[src/rtl/qcu_bus_pkg.sv]
// Purpose: shared types and constants for the qcu bus master.
//   bus_op_e    : command opcodes (WRITE/READ/POLL/RSVD)
//   bus_cmd_t   : queued command payload (op, addr, wdata, mask)
//   bus_rsp_t   : queued response payload (timeout, data)
//   bus_state_e : bus master sequencing states
//   PHYS_BASE   : base address of the physics-engine peripheral window
package qcu_bus_pkg;

   localparam int unsigned ADDR_W = 32;
   localparam int unsigned DATA_W = 32;

   localparam logic [ADDR_W-1:0] PHYS_BASE = 32'h4000_0000;

   typedef enum logic [1:0] {
      WRITE = 2'd0,
      READ  = 2'd1,
      POLL  = 2'd2,
      RSVD  = 2'd3
   } bus_op_e;

   typedef struct packed {
      bus_op_e           op;
      logic [ADDR_W-1:0] addr;
      logic [DATA_W-1:0] wdata;
      logic [DATA_W-1:0] mask;
   } bus_cmd_t;

   typedef struct packed {
      logic              timeout;
      logic [DATA_W-1:0] data;
   } bus_rsp_t;

   typedef enum logic [2:0] {
      ST_IDLE     = 3'd0,
      ST_ISSUE    = 3'd1,
      ST_CAPTURE  = 3'd2,
      ST_POLL_GAP = 3'd3,
      ST_RSP_WAIT = 3'd4
   } bus_state_e;

   // Masked compare used to terminate a poll.
   function automatic logic poll_match(input logic [DATA_W-1:0] rdata,
                                       input logic [DATA_W-1:0] expected,
                                       input logic [DATA_W-1:0] mask);
      return (rdata & mask) == (expected & mask);
   endfunction

endpackage

[src/rtl/qcu_bus_master_if.sv]
// Purpose: bundles the command, response and peripheral-bus signals of the
// qcu bus master.
//   master modport : the bus master's view (drives cmd_ready, rsp_*, bus_*)
//   slave modport  : the environment's view (drives cmd_*, rsp_ready, bus_rdata)
interface qcu_bus_master_if;

   // command channel
   logic        cmd_valid;
   logic        cmd_ready;
   logic [1:0]  cmd_op;
   logic [31:0] cmd_addr;
   logic [31:0] cmd_wdata;
   logic [31:0] cmd_mask;

   // response channel
   logic        rsp_valid;
   logic        rsp_ready;
   logic [31:0] rsp_data;
   logic        rsp_timeout;

   // peripheral bus
   logic        bus_cs;
   logic        bus_we;
   logic [31:0] bus_addr;
   logic [31:0] bus_wdata;
   logic [31:0] bus_rdata;

   modport master (
      input  cmd_valid, cmd_op, cmd_addr, cmd_wdata, cmd_mask,
      output cmd_ready,
      output rsp_valid, rsp_data, rsp_timeout,
      input  rsp_ready,
      output bus_cs, bus_we, bus_addr, bus_wdata,
      input  bus_rdata
   );

   modport slave (
      output cmd_valid, cmd_op, cmd_addr, cmd_wdata, cmd_mask,
      input  cmd_ready,
      input  rsp_valid, rsp_data, rsp_timeout,
      output rsp_ready,
      input  bus_cs, bus_we, bus_addr, bus_wdata,
      output bus_rdata
   );

endinterface

[src/rtl/qcu_sync_fifo.sv]
// Purpose: single-clock FIFO with extra-MSB pointers; simultaneous push and
// pop allowed at any occupancy, no empty-to-output bypass.
//   clk, rst   : clock, asynchronous active-high reset (discards contents)
//   i_push     : write request (accepted if not full, or full and popping)
//   i_wdata    : write data
//   i_pop      : read request (ignored when empty)
//   o_rdata_c  : head entry, zero when empty
//   o_full_c   : FIFO full
//   o_empty_c  : FIFO empty
module qcu_sync_fifo #(
   parameter int unsigned WIDTH = 32,
   parameter int unsigned DEPTH = 8
) (
   input  logic             clk,
   input  logic             rst,
   input  logic             i_push,
   input  logic [WIDTH-1:0] i_wdata,
   input  logic             i_pop,
   output logic [WIDTH-1:0] o_rdata_c,
   output logic             o_full_c,
   output logic             o_empty_c
);

   localparam int unsigned AW = $clog2(DEPTH);
   localparam int unsigned PW = AW + 1;

   logic [PW-1:0]    r_wr_ptr;
   logic [PW-1:0]    r_rd_ptr;
   logic [WIDTH-1:0] r_mem [DEPTH];
   logic             w_push;
   logic             w_pop;

   assign o_empty_c = (r_wr_ptr == r_rd_ptr);
   assign o_full_c  = (r_wr_ptr[PW-1] != r_rd_ptr[PW-1]) &&
                      (r_wr_ptr[AW-1:0] == r_rd_ptr[AW-1:0]);

   // A full FIFO frees its head slot in the same cycle it is popped.
   assign w_pop  = i_pop && !o_empty_c;
   assign w_push = i_push && (!o_full_c || w_pop);

   assign o_rdata_c = o_empty_c ? '0 : r_mem[r_rd_ptr[AW-1:0]];

   // Pointer update; reset empties the FIFO.
   always_ff @(posedge clk or posedge rst) begin
      if (rst) begin
         r_wr_ptr <= '0;
         r_rd_ptr <= '0;
      end else begin
         if (w_push) r_wr_ptr <= r_wr_ptr + PW'(1);
         if (w_pop)  r_rd_ptr <= r_rd_ptr + PW'(1);
      end
   end

   // Storage array.
   always_ff @(posedge clk) begin
      if (w_push) r_mem[r_wr_ptr[AW-1:0]] <= i_wdata;
   end

endmodule

[src/rtl/qcu_bus_master.sv]
// Purpose: command-driven bus master. Queued WRITE/READ/POLL commands are
// issued as single peripheral-bus transactions; READ and POLL results are
// queued for the requester.
//   clk, rst : clock, asynchronous active-high reset
//   bus_if   : command, response and peripheral-bus signals (master modport)
//   busy     : sequencer active or commands pending
//   err_op   : sticky flag, a reserved opcode was received
module qcu_bus_master
   import qcu_bus_pkg::*;
#(
   parameter int unsigned CMD_DEPTH  = 8,
   parameter int unsigned RSP_DEPTH  = 8,
   parameter int unsigned POLL_LIMIT = 1024
) (
   input  logic               clk,
   input  logic               rst,
   qcu_bus_master_if.master   bus_if,
   output logic               busy,
   output logic               err_op
);

   localparam int unsigned CNT_W = $clog2(POLL_LIMIT + 1);
   localparam int unsigned CMD_W = $bits(bus_cmd_t);
   localparam int unsigned RSP_W = $bits(bus_rsp_t);

   bus_state_e        r_state;
   bus_state_e        w_next;
   bus_cmd_t          r_cmd;
   logic [CNT_W-1:0]  r_poll_cnt;
   logic [DATA_W-1:0] r_rdata;
   logic              r_timeout;
   logic              r_err_op;
   logic              r_bus_cs;
   logic              r_bus_we;
   logic [ADDR_W-1:0] r_bus_addr;
   logic [DATA_W-1:0] r_bus_wdata;

   bus_cmd_t          w_cmd_in;
   bus_cmd_t          w_cmd_head;
   logic              w_cmd_push;
   logic              w_cmd_pop;
   logic              w_cmd_full;
   logic              w_cmd_empty;
   bus_rsp_t          w_rsp_in;
   bus_rsp_t          w_rsp_head;
   logic              w_rsp_push;
   logic              w_rsp_full;
   logic              w_rsp_empty;
   logic              w_rsp_can_push;
   logic              w_set_err;
   logic              w_capture;
   logic              w_cap_timeout;
   logic              w_issue;
   bus_op_e           w_issue_op;
   logic [ADDR_W-1:0] w_issue_addr;
   logic [DATA_W-1:0] w_issue_wdata;

   // Command queue.
   assign w_cmd_in = '{op:    bus_op_e'(bus_if.cmd_op),
                       addr:  bus_if.cmd_addr,
                       wdata: bus_if.cmd_wdata,
                       mask:  bus_if.cmd_mask};
   assign w_cmd_push = bus_if.cmd_valid && !w_cmd_full;

   qcu_sync_fifo #(
      .WIDTH (CMD_W),
      .DEPTH (CMD_DEPTH)
   ) u_cmd_fifo (
      .clk       (clk),
      .rst       (rst),
      .i_push    (w_cmd_push),
      .i_wdata   (w_cmd_in),
      .i_pop     (w_cmd_pop),
      .o_rdata_c (w_cmd_head),
      .o_full_c  (w_cmd_full),
      .o_empty_c (w_cmd_empty)
   );

   // Response queue.
   assign w_rsp_in = '{timeout: r_timeout, data: r_rdata};
   // A full response queue still takes a push when its head leaves this cycle.
   assign w_rsp_can_push = !w_rsp_full || bus_if.rsp_ready;

   qcu_sync_fifo #(
      .WIDTH (RSP_W),
      .DEPTH (RSP_DEPTH)
   ) u_rsp_fifo (
      .clk       (clk),
      .rst       (rst),
      .i_push    (w_rsp_push),
      .i_wdata   (w_rsp_in),
      .i_pop     (bus_if.rsp_ready),
      .o_rdata_c (w_rsp_head),
      .o_full_c  (w_rsp_full),
      .o_empty_c (w_rsp_empty)
   );

   // State register.
   always_ff @(posedge clk or posedge rst) begin
      if (rst) r_state <= ST_IDLE;
      else     r_state <= w_next;
   end

   // Next-state and control decode.
   always_comb begin
      w_next        = r_state;
      w_cmd_pop     = 1'b0;
      w_rsp_push    = 1'b0;
      w_set_err     = 1'b0;
      w_capture     = 1'b0;
      w_cap_timeout = 1'b0;
      w_issue_op    = r_cmd.op;
      w_issue_addr  = r_cmd.addr;
      w_issue_wdata = r_cmd.wdata;

      unique case (r_state)
         ST_IDLE: begin
            if (!w_cmd_empty) begin
               w_cmd_pop     = 1'b1;
               // The command is not registered yet; issue straight from the head.
               w_issue_op    = w_cmd_head.op;
               w_issue_addr  = w_cmd_head.addr;
               w_issue_wdata = w_cmd_head.wdata;
               if (w_cmd_head.op == RSVD) w_set_err = 1'b1;
               else                       w_next    = ST_ISSUE;
            end
         end
         ST_ISSUE: begin
            w_next = (r_cmd.op == WRITE) ? ST_IDLE : ST_CAPTURE;
         end
         ST_CAPTURE: begin
            w_capture = 1'b1;
            if (r_cmd.op != POLL ||
                poll_match(bus_if.bus_rdata, r_cmd.wdata, r_cmd.mask)) begin
               w_next = ST_RSP_WAIT;
            end else if (r_poll_cnt == CNT_W'(POLL_LIMIT)) begin
               w_cap_timeout = 1'b1;
               w_next        = ST_RSP_WAIT;
            end else begin
               w_next = ST_POLL_GAP;
            end
         end
         ST_POLL_GAP: begin
            w_next = ST_ISSUE;
         end
         ST_RSP_WAIT: begin
            if (w_rsp_can_push) begin
               w_rsp_push = 1'b1;
               w_next     = ST_IDLE;
            end
         end
         default: begin
            w_next = ST_IDLE;
         end
      endcase
   end

   // Bus outputs are registered off the next state so they line up with ISSUE.
   assign w_issue = (w_next == ST_ISSUE);

   always_ff @(posedge clk or posedge rst) begin
      if (rst) begin
         r_bus_cs    <= 1'b0;
         r_bus_we    <= 1'b0;
         r_bus_addr  <= '0;
         r_bus_wdata <= '0;
      end else begin
         r_bus_cs    <= w_issue;
         r_bus_we    <= w_issue && (w_issue_op == WRITE);
         r_bus_addr  <= w_issue ? w_issue_addr : '0;
         r_bus_wdata <= (w_issue && (w_issue_op == WRITE)) ? w_issue_wdata : '0;
      end
   end

   // Current command, poll count, captured read data and error flag.
   always_ff @(posedge clk or posedge rst) begin
      if (rst) begin
         r_cmd      <= '0;
         r_poll_cnt <= '0;
         r_rdata    <= '0;
         r_timeout  <= 1'b0;
         r_err_op   <= 1'b0;
      end else begin
         if (w_cmd_pop) begin
            r_cmd      <= w_cmd_head;
            r_poll_cnt <= '0;
         end else if (r_state == ST_ISSUE && r_cmd.op == POLL) begin
            r_poll_cnt <= r_poll_cnt + CNT_W'(1);
         end
         if (w_capture) begin
            r_rdata   <= bus_if.bus_rdata;
            r_timeout <= w_cap_timeout;
         end
         if (w_set_err) r_err_op <= 1'b1;
      end
   end

   assign bus_if.cmd_ready   = !w_cmd_full;
   assign bus_if.rsp_valid   = !w_rsp_empty;
   assign bus_if.rsp_data    = w_rsp_head.data;
   assign bus_if.rsp_timeout = w_rsp_head.timeout;
   assign bus_if.bus_cs      = r_bus_cs;
   assign bus_if.bus_we      = r_bus_we;
   assign bus_if.bus_addr    = r_bus_addr;
   assign bus_if.bus_wdata   = r_bus_wdata;

   assign busy   = (r_state != ST_IDLE) || !w_cmd_empty;
   assign err_op = r_err_op;

endmodule
[src/flat_wrapper.sv]
// flat-port wrapper written by rule: the top's interface ports become plain ports
module qcu_bus_master_flat import qcu_bus_pkg::*;
#(
   parameter int unsigned CMD_DEPTH  = 8,
   parameter int unsigned RSP_DEPTH  = 8,
   parameter int unsigned POLL_LIMIT = 1024
)
  (clk, rst, busy, err_op, bus_if_cmd_valid, bus_if_cmd_op, bus_if_cmd_addr, bus_if_cmd_wdata, bus_if_cmd_mask, bus_if_cmd_ready, bus_if_rsp_valid, bus_if_rsp_data, bus_if_rsp_timeout, bus_if_rsp_ready, bus_if_bus_cs, bus_if_bus_we, bus_if_bus_addr, bus_if_bus_wdata, bus_if_bus_rdata);
  qcu_bus_master_if bus_if_i ();
  input  logic clk;
  input  logic rst;
  output logic busy;
  output logic err_op;
  input wire logic [$bits(bus_if_i.cmd_valid)-1:0] bus_if_cmd_valid;
  input wire logic [$bits(bus_if_i.cmd_op)-1:0] bus_if_cmd_op;
  input wire logic [$bits(bus_if_i.cmd_addr)-1:0] bus_if_cmd_addr;
  input wire logic [$bits(bus_if_i.cmd_wdata)-1:0] bus_if_cmd_wdata;
  input wire logic [$bits(bus_if_i.cmd_mask)-1:0] bus_if_cmd_mask;
  output wire logic [$bits(bus_if_i.cmd_ready)-1:0] bus_if_cmd_ready;
  output wire logic [$bits(bus_if_i.rsp_valid)-1:0] bus_if_rsp_valid;
  output wire logic [$bits(bus_if_i.rsp_data)-1:0] bus_if_rsp_data;
  output wire logic [$bits(bus_if_i.rsp_timeout)-1:0] bus_if_rsp_timeout;
  input wire logic [$bits(bus_if_i.rsp_ready)-1:0] bus_if_rsp_ready;
  output wire logic [$bits(bus_if_i.bus_cs)-1:0] bus_if_bus_cs;
  output wire logic [$bits(bus_if_i.bus_we)-1:0] bus_if_bus_we;
  output wire logic [$bits(bus_if_i.bus_addr)-1:0] bus_if_bus_addr;
  output wire logic [$bits(bus_if_i.bus_wdata)-1:0] bus_if_bus_wdata;
  input wire logic [$bits(bus_if_i.bus_rdata)-1:0] bus_if_bus_rdata;
  assign bus_if_i.cmd_valid = bus_if_cmd_valid;
  assign bus_if_i.cmd_op = bus_if_cmd_op;
  assign bus_if_i.cmd_addr = bus_if_cmd_addr;
  assign bus_if_i.cmd_wdata = bus_if_cmd_wdata;
  assign bus_if_i.cmd_mask = bus_if_cmd_mask;
  assign bus_if_cmd_ready = bus_if_i.cmd_ready;
  assign bus_if_rsp_valid = bus_if_i.rsp_valid;
  assign bus_if_rsp_data = bus_if_i.rsp_data;
  assign bus_if_rsp_timeout = bus_if_i.rsp_timeout;
  assign bus_if_i.rsp_ready = bus_if_rsp_ready;
  assign bus_if_bus_cs = bus_if_i.bus_cs;
  assign bus_if_bus_we = bus_if_i.bus_we;
  assign bus_if_bus_addr = bus_if_i.bus_addr;
  assign bus_if_bus_wdata = bus_if_i.bus_wdata;
  assign bus_if_i.bus_rdata = bus_if_bus_rdata;
  qcu_bus_master #(.CMD_DEPTH(CMD_DEPTH), .RSP_DEPTH(RSP_DEPTH), .POLL_LIMIT(POLL_LIMIT)) u_core (.clk(clk), .rst(rst), .bus_if(bus_if_i), .busy(busy), .err_op(err_op));
endmodule
[config.mk]
export PLATFORM = ihp-sg13g2
export DESIGN_NAME = qcu_bus_master_flat
export DESIGN_NICKNAME = d
export VERILOG_FILES = /design/src/rtl/qcu_bus_pkg.sv /design/src/rtl/qcu_bus_master_if.sv /design/src/rtl/qcu_sync_fifo.sv /design/src/rtl/qcu_bus_master.sv /design/src/flat_wrapper.sv
export SDC_FILE = /design/constraint.sdc
export NUM_CORES = 1
export LEC_CHECK = 0
export ABC_AREA = 1
export BUFFER_PORTS_ARGS = -buffer_cell sg13g2_buf_2
export CELL_PAD_IN_SITES_DETAIL_PLACEMENT = 1
export CELL_PAD_IN_SITES_GLOBAL_PLACEMENT = 1
export CORE_MARGIN = 22
export CORE_UTILIZATION = 50
export DETAILED_ROUTE_END_ITERATION = 8
export PLACE_DENSITY = 0.79
export SYNTH_ARGS = -nofsm -noshare
export SYNTH_HDL_FRONTEND = slang
export SYNTH_SLANG_ARGS = --single-unit
[constraint.sdc]
create_clock -name clk -period 15.9 [get_ports clk]
set_input_delay 3.18 -clock clk [delete_from_list [all_inputs] [get_ports clk]]
set_output_delay 3.18 -clock clk [all_outputs]
set_load 0.05 [all_outputs]
### Word-level counts from Yosys, hierarchy flattened

Memory sizes are Yosys's and may differ from the RTL's.
Index checks and enable logic that the tools add are counted.

| cells by class | value |
|---|---|
| bitwise logic cells | 2 |
| add/subtract/negate cells | 5 |
| equality and inequality tests | 16 |
| reduce and logical (&&, ||, !) cells | 23 |
| muxes and demuxes | 34 |

Operator list:

| kind | number |
|---|---|
| $mux 32 | 6 |
| $mux 98 | 1 |
| $and 32x32->32 | 2 |
| $mux 33 | 1 |
| $eq 32x32->1 | 1 |
| $mux 11 | 2 |
| $add 4x1->4 const B | 4 |
| $mux 1 | 15 |
| $mux 3 | 5 |
| $pmux 3 s5 | 1 |
| $add 11x1->11 const B | 1 |
| $eq 11x11->1 const B | 1 |
| $logic_and 1x1->1 | 9 |
| $eq 4x4->1 | 2 |
| $eq 3x1->1 const B | 2 |
| $eq 3x2->1 const B | 2 |
| $eq 3x3->1 | 2 |
| $mux 2 | 3 |
| $logic_or 1x1->1 | 5 |
| $eq 2x2->1 const B | 2 |
| $logic_not 1->1 | 4 |
| $logic_not 2->1 | 2 |
| $eq 3x3->1 const B | 1 |
| $logic_not 3->1 | 1 |
| other kinds (4) | 5 |

| storage, ports and cells | value |
|---|---|
| input port bits | 134 |
| output and inout bits | 103 |
| bits in writable memories | 1048 |
| logic and storage cells | 99 |
| register bits after elaboration | 228 |
| memories kept | 2 |

Memories:

| name | depth | bits a word | rd ports | clocked after memory_dff | write ports | RTL line | RTL |
|---|---|---|---|---|---|---|---|
| u_core.u_cmd_fifo.r_mem | 8 | 98 | 1 | 0 | 1 | qcu_sync_fifo.sv:29 | `logic [WIDTH-1:0] r_mem [DEPTH];` |
| u_core.u_rsp_fifo.r_mem | 8 | 33 | 1 | 0 | 1 | qcu_sync_fifo.sv:29 |  |

### Logic depth before layout (Yosys ltp)

Gate-level depths: netlist of run 1.

| logic depth | value |
|---|---|
| word-level depth | 9 |
| mapped depth | 16 |
| mapped depth without buffers | 14 |

### Hierarchy

A second synthesis of run 1 with hierarchy kept.

| unflattened totals | value |
|---|---|
| cell total of the unflattened synthesis | 6530 |
| area total of the unflattened synthesis | 110566.7 um^2 |

By module, submodules not included:

| module | seq. area each (um^2) | area an instance (um^2) | cells each | instances |
|---|---|---|---|---|
| qcu_sync_fifo at u_core.u_cmd_fifo | 38799.1 | 70125.7 | 4089 | 1 |
| qcu_sync_fifo at u_core.u_rsp_fifo | 13325.0 | 24708.4 | 1597 | 1 |
| qcu_bus_master | 10385.6 | 15732.6 | 844 | 1 |

### Worst setup path before layout of run 1

Ideal clock, no wire load.

| timing | value |
|---|---|
| path kind | register -> output |
| from | reg u_core.u_rsp_fifo.r_rd_ptr[0] |
| to | out bus_if_rsp_data[30] |
| buffers on the path | 4 |
| setup slack | 11.353 ns |
| data arrival time | 1.367 ns |
| stages on the path, launching flop included | 10 |
| data required time | 12.720 ns |
| path through | dfrbpq_1 buf_4 nand2_1 buf_1 inv_1 buf_1 buf_1 a21o_1 a221oi_1 nor3_1 |

| on the way | value |
|---|---|
| cells in the longest elaborated chain, start to end | 2 |
| elaborated cells between the ends (all ways) | 3 |
| classes of those cells | eq/ne: 1; mux: 1; memory: 1 |

Ends and longest elaborated chain:

| item | RTL line | RTL |
|---|---|---|
| from (decl) | qcu_sync_fifo.sv:28 | `logic [PW-1:0] r_rd_ptr;` |
| from (signal assigned) | qcu_sync_fifo.sv:50 | `if (w_pop) r_rd_ptr <= r_rd_ptr + PW'(1);` |
| $mem_v2 8x33 / $eq 4x4->1 (equally long branches) | n/a |  |
| $mux 33 (*) | qcu_sync_fifo.sv:41 | `assign o_rdata_c = o_empty_c ? '0 : r_mem[r_rd_ptr[AW-1:0]];` |
| to (decl) | flat_wrapper.sv:21 | `output wire logic [$bits(bus_if_i.rsp_data)-1:0] bus_if_rsp_data;` |

Every way passes the cells marked *; elsewhere a longest branch is shown, timed or not.

### Final worst setup path of run 1

| timing | value |
|---|---|
| from | reg u_core.u_rsp_fifo.r_rd_ptr[1] |
| to | out bus_if_rsp_data[7] |

The elaborated chain is that of the path after synthesis.

==> impl_metrics.env, run 1 <==
export IMPL_outcome="finished with violations"
export IMPL_violations="fanout limit"
export IMPL_crit_arrival_ns=2.35
export IMPL_rsz0062_at_grt="no"
export IMPL_cts_buffers=209
export IMPL_nets=7555
export IMPL_grt_max_degree=17
export IMPL_first_pass_iters=5
export IMPL_period_minus_slack_ns=5.535
export IMPL_num_rows=121
export IMPL_synth_common_cells="dfrbpq_1, nand2_1, o21ai_1"
export IMPL_synth_seq_cells=1276
export IMPL_synth_top_cell_by_area="dfrbpq_1"
export IMPL_coreArea_um2=210100
export IMPL_worstSkewPairLatency_ns=0.43
export IMPL_metal3_usage=0.1863
export IMPL_yosysSeqAreaShare=0.5912
export IMPL_fin_skew_ns=0.01130
export IMPL_hpwl_mm=180.9
export IMPL_initial_core_util=0.5033
export IMPL_drive_above_1_share=0.06590
export IMPL_avgSynthCellArea_um2=18.44
export IMPL_finalMaxSlewViolations=0
export IMPL_cts_setup_buffers=0
export IMPL_num_fill_cells=13350
export IMPL_grt_antenna_before_repair=1
export IMPL_cp_required_ns=12.72
export IMPL_clock_fmax_ghz=0.1807
export IMPL_crit_chain="inv_1 > nor2_1 > buf_1 > buf_1 > buf_1 > buf_1 > a21o_1 > a221oi_1 > nor3_1 > buf_2"
export IMPL_port_buffers=236
export IMPL_wirelength_mm=237.0
export IMPL_slowest_delay_ns=0.25
export IMPL_register_area_um2=62510
export IMPL_worstMarginPinSlew_ns=0.5158
export IMPL_drv_fanout=1
export IMPL_cts_resized=0
export IMPL_routedWlPerCell_um=31.94
export IMPL_synth_top_area_share=0.5912
export IMPL_finalCritPeriodShare=0.3481
export IMPL_io_pins=237
export IMPL_path_buf_inv=6
export IMPL_ys_types=33
export IMPL_syn_area_um2=105700
export IMPL_critPathTopFamily="buffers and inverters"
export IMPL_power_leakage_nw=5485
export IMPL_end_kind="primary output"
export IMPL_drv_cap=0
export IMPL_grt_busiest_layer="Metal2"
export IMPL_area_growth_pct=16.08
export IMPL_vias=45170
export IMPL_postLayoutCoreUtil=0.5842
export IMPL_hold_violations=0
export IMPL_grt_overflow=0
export IMPL_synth_area_leaders="dfrbpq_1, o21ai_1, nand2_1, buf_8, mux2_1"
export IMPL_power_density_nw_per_um2=105.8
export IMPL_vias_per_cell=6.087
export IMPL_clock_root_buffer="buf_16"
export IMPL_die_y_um=503.9
export IMPL_yosysMostFrequentCell="dfrbpq_1"
export IMPL_drt_initial_drc_count=2227
export IMPL_ant_nets=0
export IMPL_grt_pass1_wl_mm=356.2
export IMPL_path_clk_slew_ns=0.02
export IMPL_fin_cells=7420
export IMPL_syn_inst=5735
export IMPL_grt_metal4_usage=0.0006719
export IMPL_multi_input_area_um2=34660
export IMPL_ctsLongestPathBuffers=4
export IMPL_worstSetupPathType="reg -> out"
export IMPL_fin_tns_setup_ns=0
export IMPL_hold_class="reg -> reg"
export IMPL_vdd_drop_max_v=0.003528
export IMPL_metal2_usage=0.2973
export IMPL_critPathMostFrequentCell="buf_1"
export IMPL_ys_flop_type="dfrbpq_1"
export IMPL_globalplace_congestion=0.4825
export IMPL_drc=0
export IMPL_grt_pass1_vias=47390
export IMPL_htree_levels=5
export IMPL_cts_tree="done"
export IMPL_placed_cells=7210
export IMPL_grt_usage=0.1184
export IMPL_n_antenna_cell=0
export IMPL_dieArea_um2=253900
export IMPL_synth_warnings=1
export IMPL_critPathSlowestCell="buf_1"
export IMPL_crit_path_start_kind="register"
export IMPL_setup_violations=0
export IMPL_relSlewSlack=0.7943
export IMPL_nWellTaps=0
export IMPL_hold_buffers=0
export IMPL_crit_fanout=8
export IMPL_die_w_um=503.9
export IMPL_cts_sinks=1276
## power breakdown
group          switching [mW]  internal, mW  total [mW]
logic                    2.22          1.24        3.46
registers               0.460          6.17        6.63
clock network           0.979          1.91        2.90
## through the flow
step	worst slack, ns	hold slack, ns	instance area, um^2	total power [mW]
after floorplan	8.654	0.2645	113300	9.034
after global placement	10.16	0.2743	113200	9.933
after detailed placement	10.13	0.2788	113200	10.08
after CTS	10.27	0.2865	122700	13.00
after global routing	10.13	0.2954	122700	13.57
final	10.37	0.2826	122700	12.99
## cells in the final DEF, fill, tap and decap left out
| cell | instances |
|---|---|
| dfrbpq_1 | 1276 |
| nand2_1 | 1215 |
| o21ai_1 | 1168 |
| tiehi | 1048 |
| buf_1 | 655 |
| inv_1 | 275 |
| buf_2 | 236 |
| buf_16 | 209 |
| a221oi_1 | 187 |
| nand2b_1 | 175 |
| a21oi_1 | 164 |
| mux2_1 | 160 |
| nor2b_1 | 146 |
| nand3_1 | 109 |
| a22oi_1 | 97 |
| a21o_1 | 74 |
| nor2_1 | 57 |
| nor3_1 | 50 |
| nor4_1 | 38 |
| xnor2_1 | 19 |
| xor2_1 | 16 |
| nor2b_2 | 15 |
| nand2_2 | 9 |
| inv_4 | 8 |
| nor2_2 | 5 |
| nor3_2 | 3 |
| a21oi_2 | 1 |
| inv_2 | 1 |
| or2_2 | 1 |
| nand3b_1 | 1 |
| and2_2 | 1 |
| and3_1 | 1 |
## worst register-to-register path, stage delays in order, from the launching register on
cell      delay, ns
dfrbpq_1       0.24
buf_1          0.25
buf_1          0.26
buf_1          0.21
buf_1          0.23
o21ai_1        0.12
a21oi_1        0.08
a221oi_1       0.06
a22oi_1        0.27
nand2_1        0.34
nand2_1        0.11
nand2_2        0.08
nand2_1        0.28
buf_1          0.28
buf_1          0.24
buf_1          0.21
nor2b_1        0.06
## path summary, 6_finish.rpt
path / to / cells past startpoint / from / slack [ns]
max in group asynchronous: u_core.r_cmd[91] / 7 / rst / 11.42
hold / removal: u_core.err_op / 2 / u_core.err_op / 0.28
setup reg to reg: u_core.bus_if.bus_addr[1] / 16 / u_core.u_cmd_fifo.r_rd_ptr[0] / 12.46
hold reg to reg: u_core.err_op / 2 / u_core.err_op / 0.28
setup / recovery: bus_if_rsp_data[7] / 10 / u_core.u_rsp_fifo.r_rd_ptr[1] / 10.37
min in group asynchronous: u_core.bus_if.bus_wdata[6] / 2 / rst / 3.26
## layout make-up
type,instances,share of cell area
flip-flops and latches,1276,0.5093
multi-input cells,3712,0.2824
clock buffers,209,0.07724
tie cells,1048,0.06197
repair buffers,891,0.05617
inverters,283,0.01288
clock inverters,1,0.00008869
## cell families (layout without fill, tap and decap cells)
family                    count (synthesis)  count (layout)  synth area share
other                                     1            1048        0.00006864
and+or+nand+nor                        1826            1826            0.1366
muxes                                   160             160           0.02746
DFF                                    1276            1276            0.5912
xor gates and xnor gates                 35              35          0.004805
AOI/OAI and AO/OA                      1691            1691            0.1589
buffers and inverters                   746            1384           0.08101
## sequential cells by signal, indices dropped and copies added, names as in the netlist, 11 cells and up
| name | count |
|---|---|
| u_core.r_rdata | 32 |
| u_core.r_poll_cnt | 11 |
| u_core.u_cmd_fifo.r_mem | 784 |
| u_core.u_rsp_fifo.r_mem | 264 |
| u_core.r_cmd | 98 |
| u_core.bus_if.bus_wdata | 32 |
| u_core.bus_if.bus_addr | 32 |
## layer usage
| metal | up-vias | wire [um] | share of wire |
|---|---|---|---|
| Metal3 | 724 | 102800 | 0.43 |
| Metal1 | 22830 | - | - |
| Metal4 | 4 | 4976 | 0.021 |
| Metal2 | 21610 | 129200 | 0.55 |
| Metal5 | - | 34 | 0.00014 |
Note: power is estimated with default switching activity, not from simulation.
==> run 2: changes to the inputs <==
--- a/config.mk
+++ b/config.mk
@@ -10,9 +10,9 @@
 export CELL_PAD_IN_SITES_DETAIL_PLACEMENT = 1
 export CELL_PAD_IN_SITES_GLOBAL_PLACEMENT = 1
 export CORE_MARGIN = 22
-export CORE_UTILIZATION = 50
+export CORE_UTILIZATION = 45
 export DETAILED_ROUTE_END_ITERATION = 8
-export PLACE_DENSITY = 0.79
+export PLACE_DENSITY = 0.74
 export SYNTH_ARGS = -nofsm -noshare
 export SYNTH_HDL_FRONTEND = slang
 export SYNTH_SLANG_ARGS = --single-unit
==> constraint.sdc (replaced) <==
create_clock -name clk -period 4.7 [get_ports clk]
set_input_delay 0.94 -clock clk [delete_from_list [all_inputs] [get_ports clk]]
set_output_delay 0.94 -clock clk [all_outputs]
set_load 0.05 [all_outputs]
==> run 2 against run 1 <==
- the run still ends with fanout limit unresolved
- largest power group unchanged
- setup slack got worse by 9.0 ns
- flip-flop and latch count is the same
- hold slack better by 0.0011 ns
- power grew to 3.4 times the previous value
- clock skew grew 0.017 ns
- first-iteration DRC count fell by 6.6%
- register-to-register slack worse by 11 ns
==> impl_metrics.env, run 2 (synthesized netlist as in run 1, its figures left out) <==
export IMPL_outcome="finished with violations"
export IMPL_violations="fanout limit"
export IMPL_vias_per_cell=6.017
export IMPL_crit_fanout=7
export IMPL_io_pins=237
export IMPL_fin_cells=7436
export IMPL_globalplace_congestion=0.5223
export IMPL_clock_root_buffer="buf_16"
export IMPL_cts_buffers=209
export IMPL_critPathSlowestCell="mux2_1"
export IMPL_die_w_um=528.8
export IMPL_cts_sinks=1276
export IMPL_setup_violations=0
export IMPL_power_share_clock=0.224
export IMPL_vias=44750
export IMPL_critPathMostFrequentCell="buf_1"
export IMPL_first_pass_iters=5
export IMPL_metal3_usage=0.1811
export IMPL_nWellTaps=0
export IMPL_num_rows=128
export IMPL_dieArea_um2=279600
export IMPL_clock_fmax_ghz=0.3034
export IMPL_place_area_um2=113400
export IMPL_largest_reg_flops=784
export IMPL_worstMarginPinSlew_ns=0.6906
export IMPL_num_fill_cells=15250
export IMPL_coreArea_um2=234300
export IMPL_comb_power_share=0.264
export IMPL_multi_input_area_um2=34660
export IMPL_finalCritPeriodShare=0.7013
export IMPL_path_clk_slew_ns=0.02
export IMPL_timing_hold_ws_ns=0.2837
export IMPL_routedWlPerCell_um=32.58
export IMPL_seqPwrFrac=0.511
export IMPL_drv_cap=0
export IMPL_ctsLongestPathBuffers=4
export IMPL_grt_usage=0.1097
export IMPL_grt_max_degree=17
export IMPL_hold_buffers=0
export IMPL_initial_core_util=0.4512
export IMPL_slowest_delay_ns=0.24
export IMPL_worstSetupPathType="reg -> out"
export IMPL_port_buffers=236
export IMPL_finalMaxSlewViolations=0
export IMPL_rsz0062_at_grt="no"
export IMPL_crit_arrival_ns=2.36
export IMPL_grt_overflow=0
export IMPL_postLayoutCellArea_um2=122900
export IMPL_grt_pass1_wl_mm=360.9
export IMPL_switching_share=0.2808
export IMPL_relSlewSlack=0.7246
export IMPL_postLayoutCoreUtil=0.5244
export IMPL_p_int_mw=31.59
export IMPL_nets=7570
export IMPL_grt_busiest_layer="Metal2"
export IMPL_metal2_usage=0.2632
export IMPL_hold_class="reg -> reg"
export IMPL_cts_resized=0
export IMPL_grt_metal4_usage=0.001984
export IMPL_n_antenna_cell=0
export IMPL_register_area_um2=62510
export IMPL_cts_setup_buffers=0
export IMPL_power_density_nw_per_um2=357.5
export IMPL_grt_pass1_vias=47800
export IMPL_layout_commonest_cell="dfrbpq_1"
export IMPL_vdd_drop_max_v=0.007114
export IMPL_fin_tns_setup_ns=0
export IMPL_hpwl_mm=185.6
export IMPL_power_leakage_nw=7011
export IMPL_wirelength_mm=242.3
export IMPL_cts_tree="done"
export IMPL_die_y_um=528.8
export IMPL_cp_required_ns=3.76
export IMPL_drive_above_1_share=0.06670
export IMPL_worstSkewPairLatency_ns=0.44
export IMPL_grt_antenna_before_repair=2
export IMPL_net_switching_power_mw=12.34
export IMPL_drv_fanout=1
export IMPL_placed_cells=7225
export IMPL_end_kind="primary output"
export IMPL_drt_initial_drc_count=2080
export IMPL_hold_violations=0
export IMPL_drc=0
export IMPL_fin_skew_ns=0.02807
export IMPL_ant_nets=0
export IMPL_area_growth_pct=16.21
export IMPL_crit_chain="buf_1 > buf_1 > buf_1 > buf_1 > buf_1 > mux2_1 > a221oi_1 > a221oi_1 > buf_2"
export IMPL_crit_path_start_kind="register"
export IMPL_final_cell_mix="dfrbpq_1, nand2_1, o21ai_1"
export IMPL_period_minus_slack_ns=3.296
export IMPL_htree_levels=5
run 2: area by class of cell:
type                    count  share of cell area
clock inverters             1          0.00004429
inverters                 283             0.01288
repair buffers            906             0.05713
multi-input cells        3712              0.2820
flip-flops and latches   1276              0.5087
clock buffers             210             0.07734
tie cells                1048             0.06189
run 2: path summary, 6_finish.rpt:
kind                                               start                          end  slack [ns]  cells after the start
hold / removal                        u_core.r_rdata[30]           u_core.r_rdata[30]        0.28                      2
min in group asynchronous                            rst           u_core.r_rdata[29]        0.86                      2
hold reg to reg                       u_core.r_rdata[30]           u_core.r_rdata[30]        0.28                      2
setup / recovery           u_core.u_rsp_fifo.r_rd_ptr[0]           bus_if_rsp_data[5]        1.40                      9
setup reg to reg           u_core.u_cmd_fifo.r_rd_ptr[0]  u_core.bus_if.bus_wdata[28]        1.90                     13
max in group asynchronous                            rst   u_core.bus_if.bus_addr[26]        2.73                      6
run 2: routing by layer:
layer   share of wire  wire length [um]
Metal5       0.000033                 8
Metal4          0.019              4578
Metal3           0.45            109600
Metal2           0.53            128100
run 2: stage by stage:
stage | power [mW] | worst slack [ns]
floorplan | 30.54 | 1.597
global placement | 33.70 | 1.697
detailed placement | 34.13 | 1.617
CTS | 44.04 | 1.281
global route | 45.98 | 1.086
finish | 43.93 | 1.404
run 2: critical path, delay by kind of cell (launching register included):
family,cells,cell delay [ns]
flip-flops,1,0.21
buffers and inverters,6,1.19
multiplexers,1,0.24
AO/OA/AOI/OAI,2,0.28
run 2: power groups by stage:
stage / registers [mW] / clock network [mW] / logic (mW)
2_1_floorplan: 22.1 / 0 / 8.41
3_3_place_gp: 22.5 / 0 / 11.2
3_5_place_dp: 22.6 / 0 / 11.6
4_1_cts: 22.5 / 9.89 / 11.7
5_1_grt: 22.8 / 10.3 / 12.9
6_report: 22.5 / 9.85 / 11.6
==> run 3: changes to the inputs <==
--- a/config.mk
+++ b/config.mk
@@ -10,9 +10,9 @@
 export CELL_PAD_IN_SITES_DETAIL_PLACEMENT = 1
 export CELL_PAD_IN_SITES_GLOBAL_PLACEMENT = 1
 export CORE_MARGIN = 22
-export CORE_UTILIZATION = 45
+export CORE_UTILIZATION = 50
 export DETAILED_ROUTE_END_ITERATION = 8
-export PLACE_DENSITY = 0.74
+export PLACE_DENSITY = 0.79
 export SYNTH_ARGS = -nofsm -noshare
 export SYNTH_HDL_FRONTEND = slang
 export SYNTH_SLANG_ARGS = --single-unit
==> constraint.sdc (replaced) <==
create_clock -name clk -period 3.2 [get_ports clk]
set_input_delay 0.64 -clock clk [delete_from_list [all_inputs] [get_ports clk]]
set_output_delay 0.64 -clock clk [all_outputs]
set_load 0.05 [all_outputs]
==> run 3 against run 2 <==
- the flow still finishes with violations (fanout limit)
- combinational power increased by 48%
- hold slack got worse by 0.00092 ns
- register-to-register slack got worse by 1.2 ns
- first-iteration DRC count increased by 11%
- count of clock-buffer cells in the layout unchanged
- power increased by 47%
- setup slack got worse by 1.1 ns
- die area decreased by 9.2%
- critical path depth unchanged
- critical endpoint is now bus_if_rsp_data[11]
- largest cell class unchanged
- largest power group unchanged
==> impl_metrics.env, run 3 (synthesized netlist as in run 1, its figures left out) <==
export IMPL_first_pass_iters=4
export IMPL_drv_fanout=2
export IMPL_path_clk_slew_ns=0.02
export IMPL_worstSkewPairLatency_ns=0.42
export IMPL_grt_overflow=0
export IMPL_routedWlPerCell_um=32.30
export IMPL_num_fill_cells=13400
export IMPL_largest_reg_flops=784
export IMPL_wirelength_mm=241.4
export IMPL_period_minus_slack_ns=2.907
export IMPL_fin_ws_ns=0.2931
export IMPL_cts_resized=0
export IMPL_num_rows=121
export IMPL_fin_skew_ns=0.01040
export IMPL_nets=7603
export IMPL_hpwl_mm=183.6
export IMPL_die_w_um=503.9
export IMPL_postLayoutCoreUtil=0.5867
export IMPL_cts_buffers=209
export IMPL_worstSetupPathType="reg -> out"
export IMPL_crit_fanout=8
export IMPL_clock_root_buffer="buf_16"
export IMPL_grt_max_degree=17
export IMPL_cts_sinks=1276
export IMPL_grt_pass1_wl_mm=361.4
export IMPL_postLayoutCellArea_um2=123300
export IMPL_place_area_um2=113700
export IMPL_power_leakage_nw=5439
export IMPL_hold_class="reg -> reg"
export IMPL_hold_buffers=0
export IMPL_relSlewSlack=0.7607
export IMPL_outcome="finished with violations"
export IMPL_drt_initial_drc_count=2299
export IMPL_globalplace_congestion=0.4876
export IMPL_coreArea_um2=210100
export IMPL_hold_violations=0
export IMPL_end_kind="primary output"
export IMPL_setup_violations=0
export IMPL_area_growth_pct=16.57
export IMPL_multi_input_area_um2=34660
export IMPL_violations="fanout limit"
export IMPL_drv_cap=0
export IMPL_finalCritPeriodShare=0.9084
export IMPL_clock_fmax_ghz=0.3440
export IMPL_ctsLongestPathBuffers=4
export IMPL_drive_above_1_share=0.06962
export IMPL_power_density_nw_per_um2=524.3
export IMPL_vias=45280
export IMPL_cp_required_ns=2.56
export IMPL_crit_path_start_kind="register"
export IMPL_crit_arrival_ns=2.27
export IMPL_grt_pass1_vias=47910
export IMPL_vias_per_cell=6.057
export IMPL_nWellTaps=0
export IMPL_die_y_um=503.9
export IMPL_io_pins=237
export IMPL_grt_antenna_before_repair=0
export IMPL_rsz0062_at_grt="no"
export IMPL_finalMaxSlewViolations=0
export IMPL_register_area_um2=62510
export IMPL_grt_usage=0.1205
export IMPL_worstMarginPinSlew_ns=0.6001
export IMPL_layout_commonest_cell="dfrbpq_1"
export IMPL_fin_tns_setup_ns=0
export IMPL_initial_core_util=0.5033
export IMPL_vdd_drop_max_v=0.01277
export IMPL_ant_nets=0
export IMPL_port_buffers=236
export IMPL_dieArea_um2=253900
export IMPL_final_cell_mix="dfrbpq_1, nand2_1, o21ai_1"
export IMPL_drc=0
export IMPL_place_ws_ns=0.6319
export IMPL_htree_levels=5
export IMPL_cts_setup_buffers=0
export IMPL_cts_tree="done"
==> run 3: cell count changes in the layout (fill, tap and decap cells not counted), sizes merged <==
cell,change
buf,+33
antennanp,+6
==> run 3: final cells by class <==
cell class	instances	share of cell area
clock buffer	210	0.07711
clock inverter	1	0.00004416
tie	1048	0.06171
antenna	6	0.0002650
sequential	1276	0.5071
timing repair buffer	939	0.05971
multi-input combinational	3712	0.2812
inverter	283	0.01284
==> run 3: where the power goes <==
group	internal (mW)	total (mW)	switching, mW
combinational	6.26	17.2	11.0
clock	9.53	14.4	4.88
sequential	30.7	33.0	2.30
==> run 3: path summary, 6_finish.rpt <==
kind	end	cells past startpoint	slack, ns	startpoint
setup / recovery	bus_if_rsp_data[11]	9	0.29	u_core.u_rsp_fifo.r_rd_ptr[0]
hold reg to reg	u_core.u_cmd_fifo.r_mem[4][94]	2	0.28	u_core.u_cmd_fifo.r_mem[4][94]
hold / removal	u_core.u_cmd_fifo.r_mem[4][94]	2	0.28	u_core.u_cmd_fifo.r_mem[4][94]
setup reg to reg	u_core.u_cmd_fifo.r_mem[4][64]	11	0.66	u_core.u_cmd_fifo.r_rd_ptr[2]
max in group asynchronous	u_core.r_cmd[38]	6	1.73	rst
min in group asynchronous	u_core.r_cmd[4]	2	0.60	rst
==> run 3: through the flow <==
stage,power (mW),instances,hold slack [ns]
4_1_cts,64.70,7469,0.2867
2_1_floorplan,44.85,6782,0.2645
5_1_grt,67.52,7469,0.2898
6_report,64.62,7475,0.2828
3_5_place_dp,50.14,7258,0.2785
3_3_place_gp,49.36,7258,0.2744
==> run 3: metal layers <==
layer	routed length, um	vias to the layer above	GRT usage
Metal2	132600	21500	0.3053
Metal3	102900	809	0.1863
Metal5	97	-	0
Metal1	-	22950	-
Metal4	5858	14	0.001754
==> run 3: worst max-delay path, stage by stage, from the launching register on <==
cell and delay, ns:
dfrbpq_1 0.24, buf_1 0.25, buf_1 0.22, buf_1 0.23, buf_1 0.23, o21ai_1 0.11
a21oi_1 0.08, nor3_1 0.06, a221oi_1 0.22, buf_2 0.21
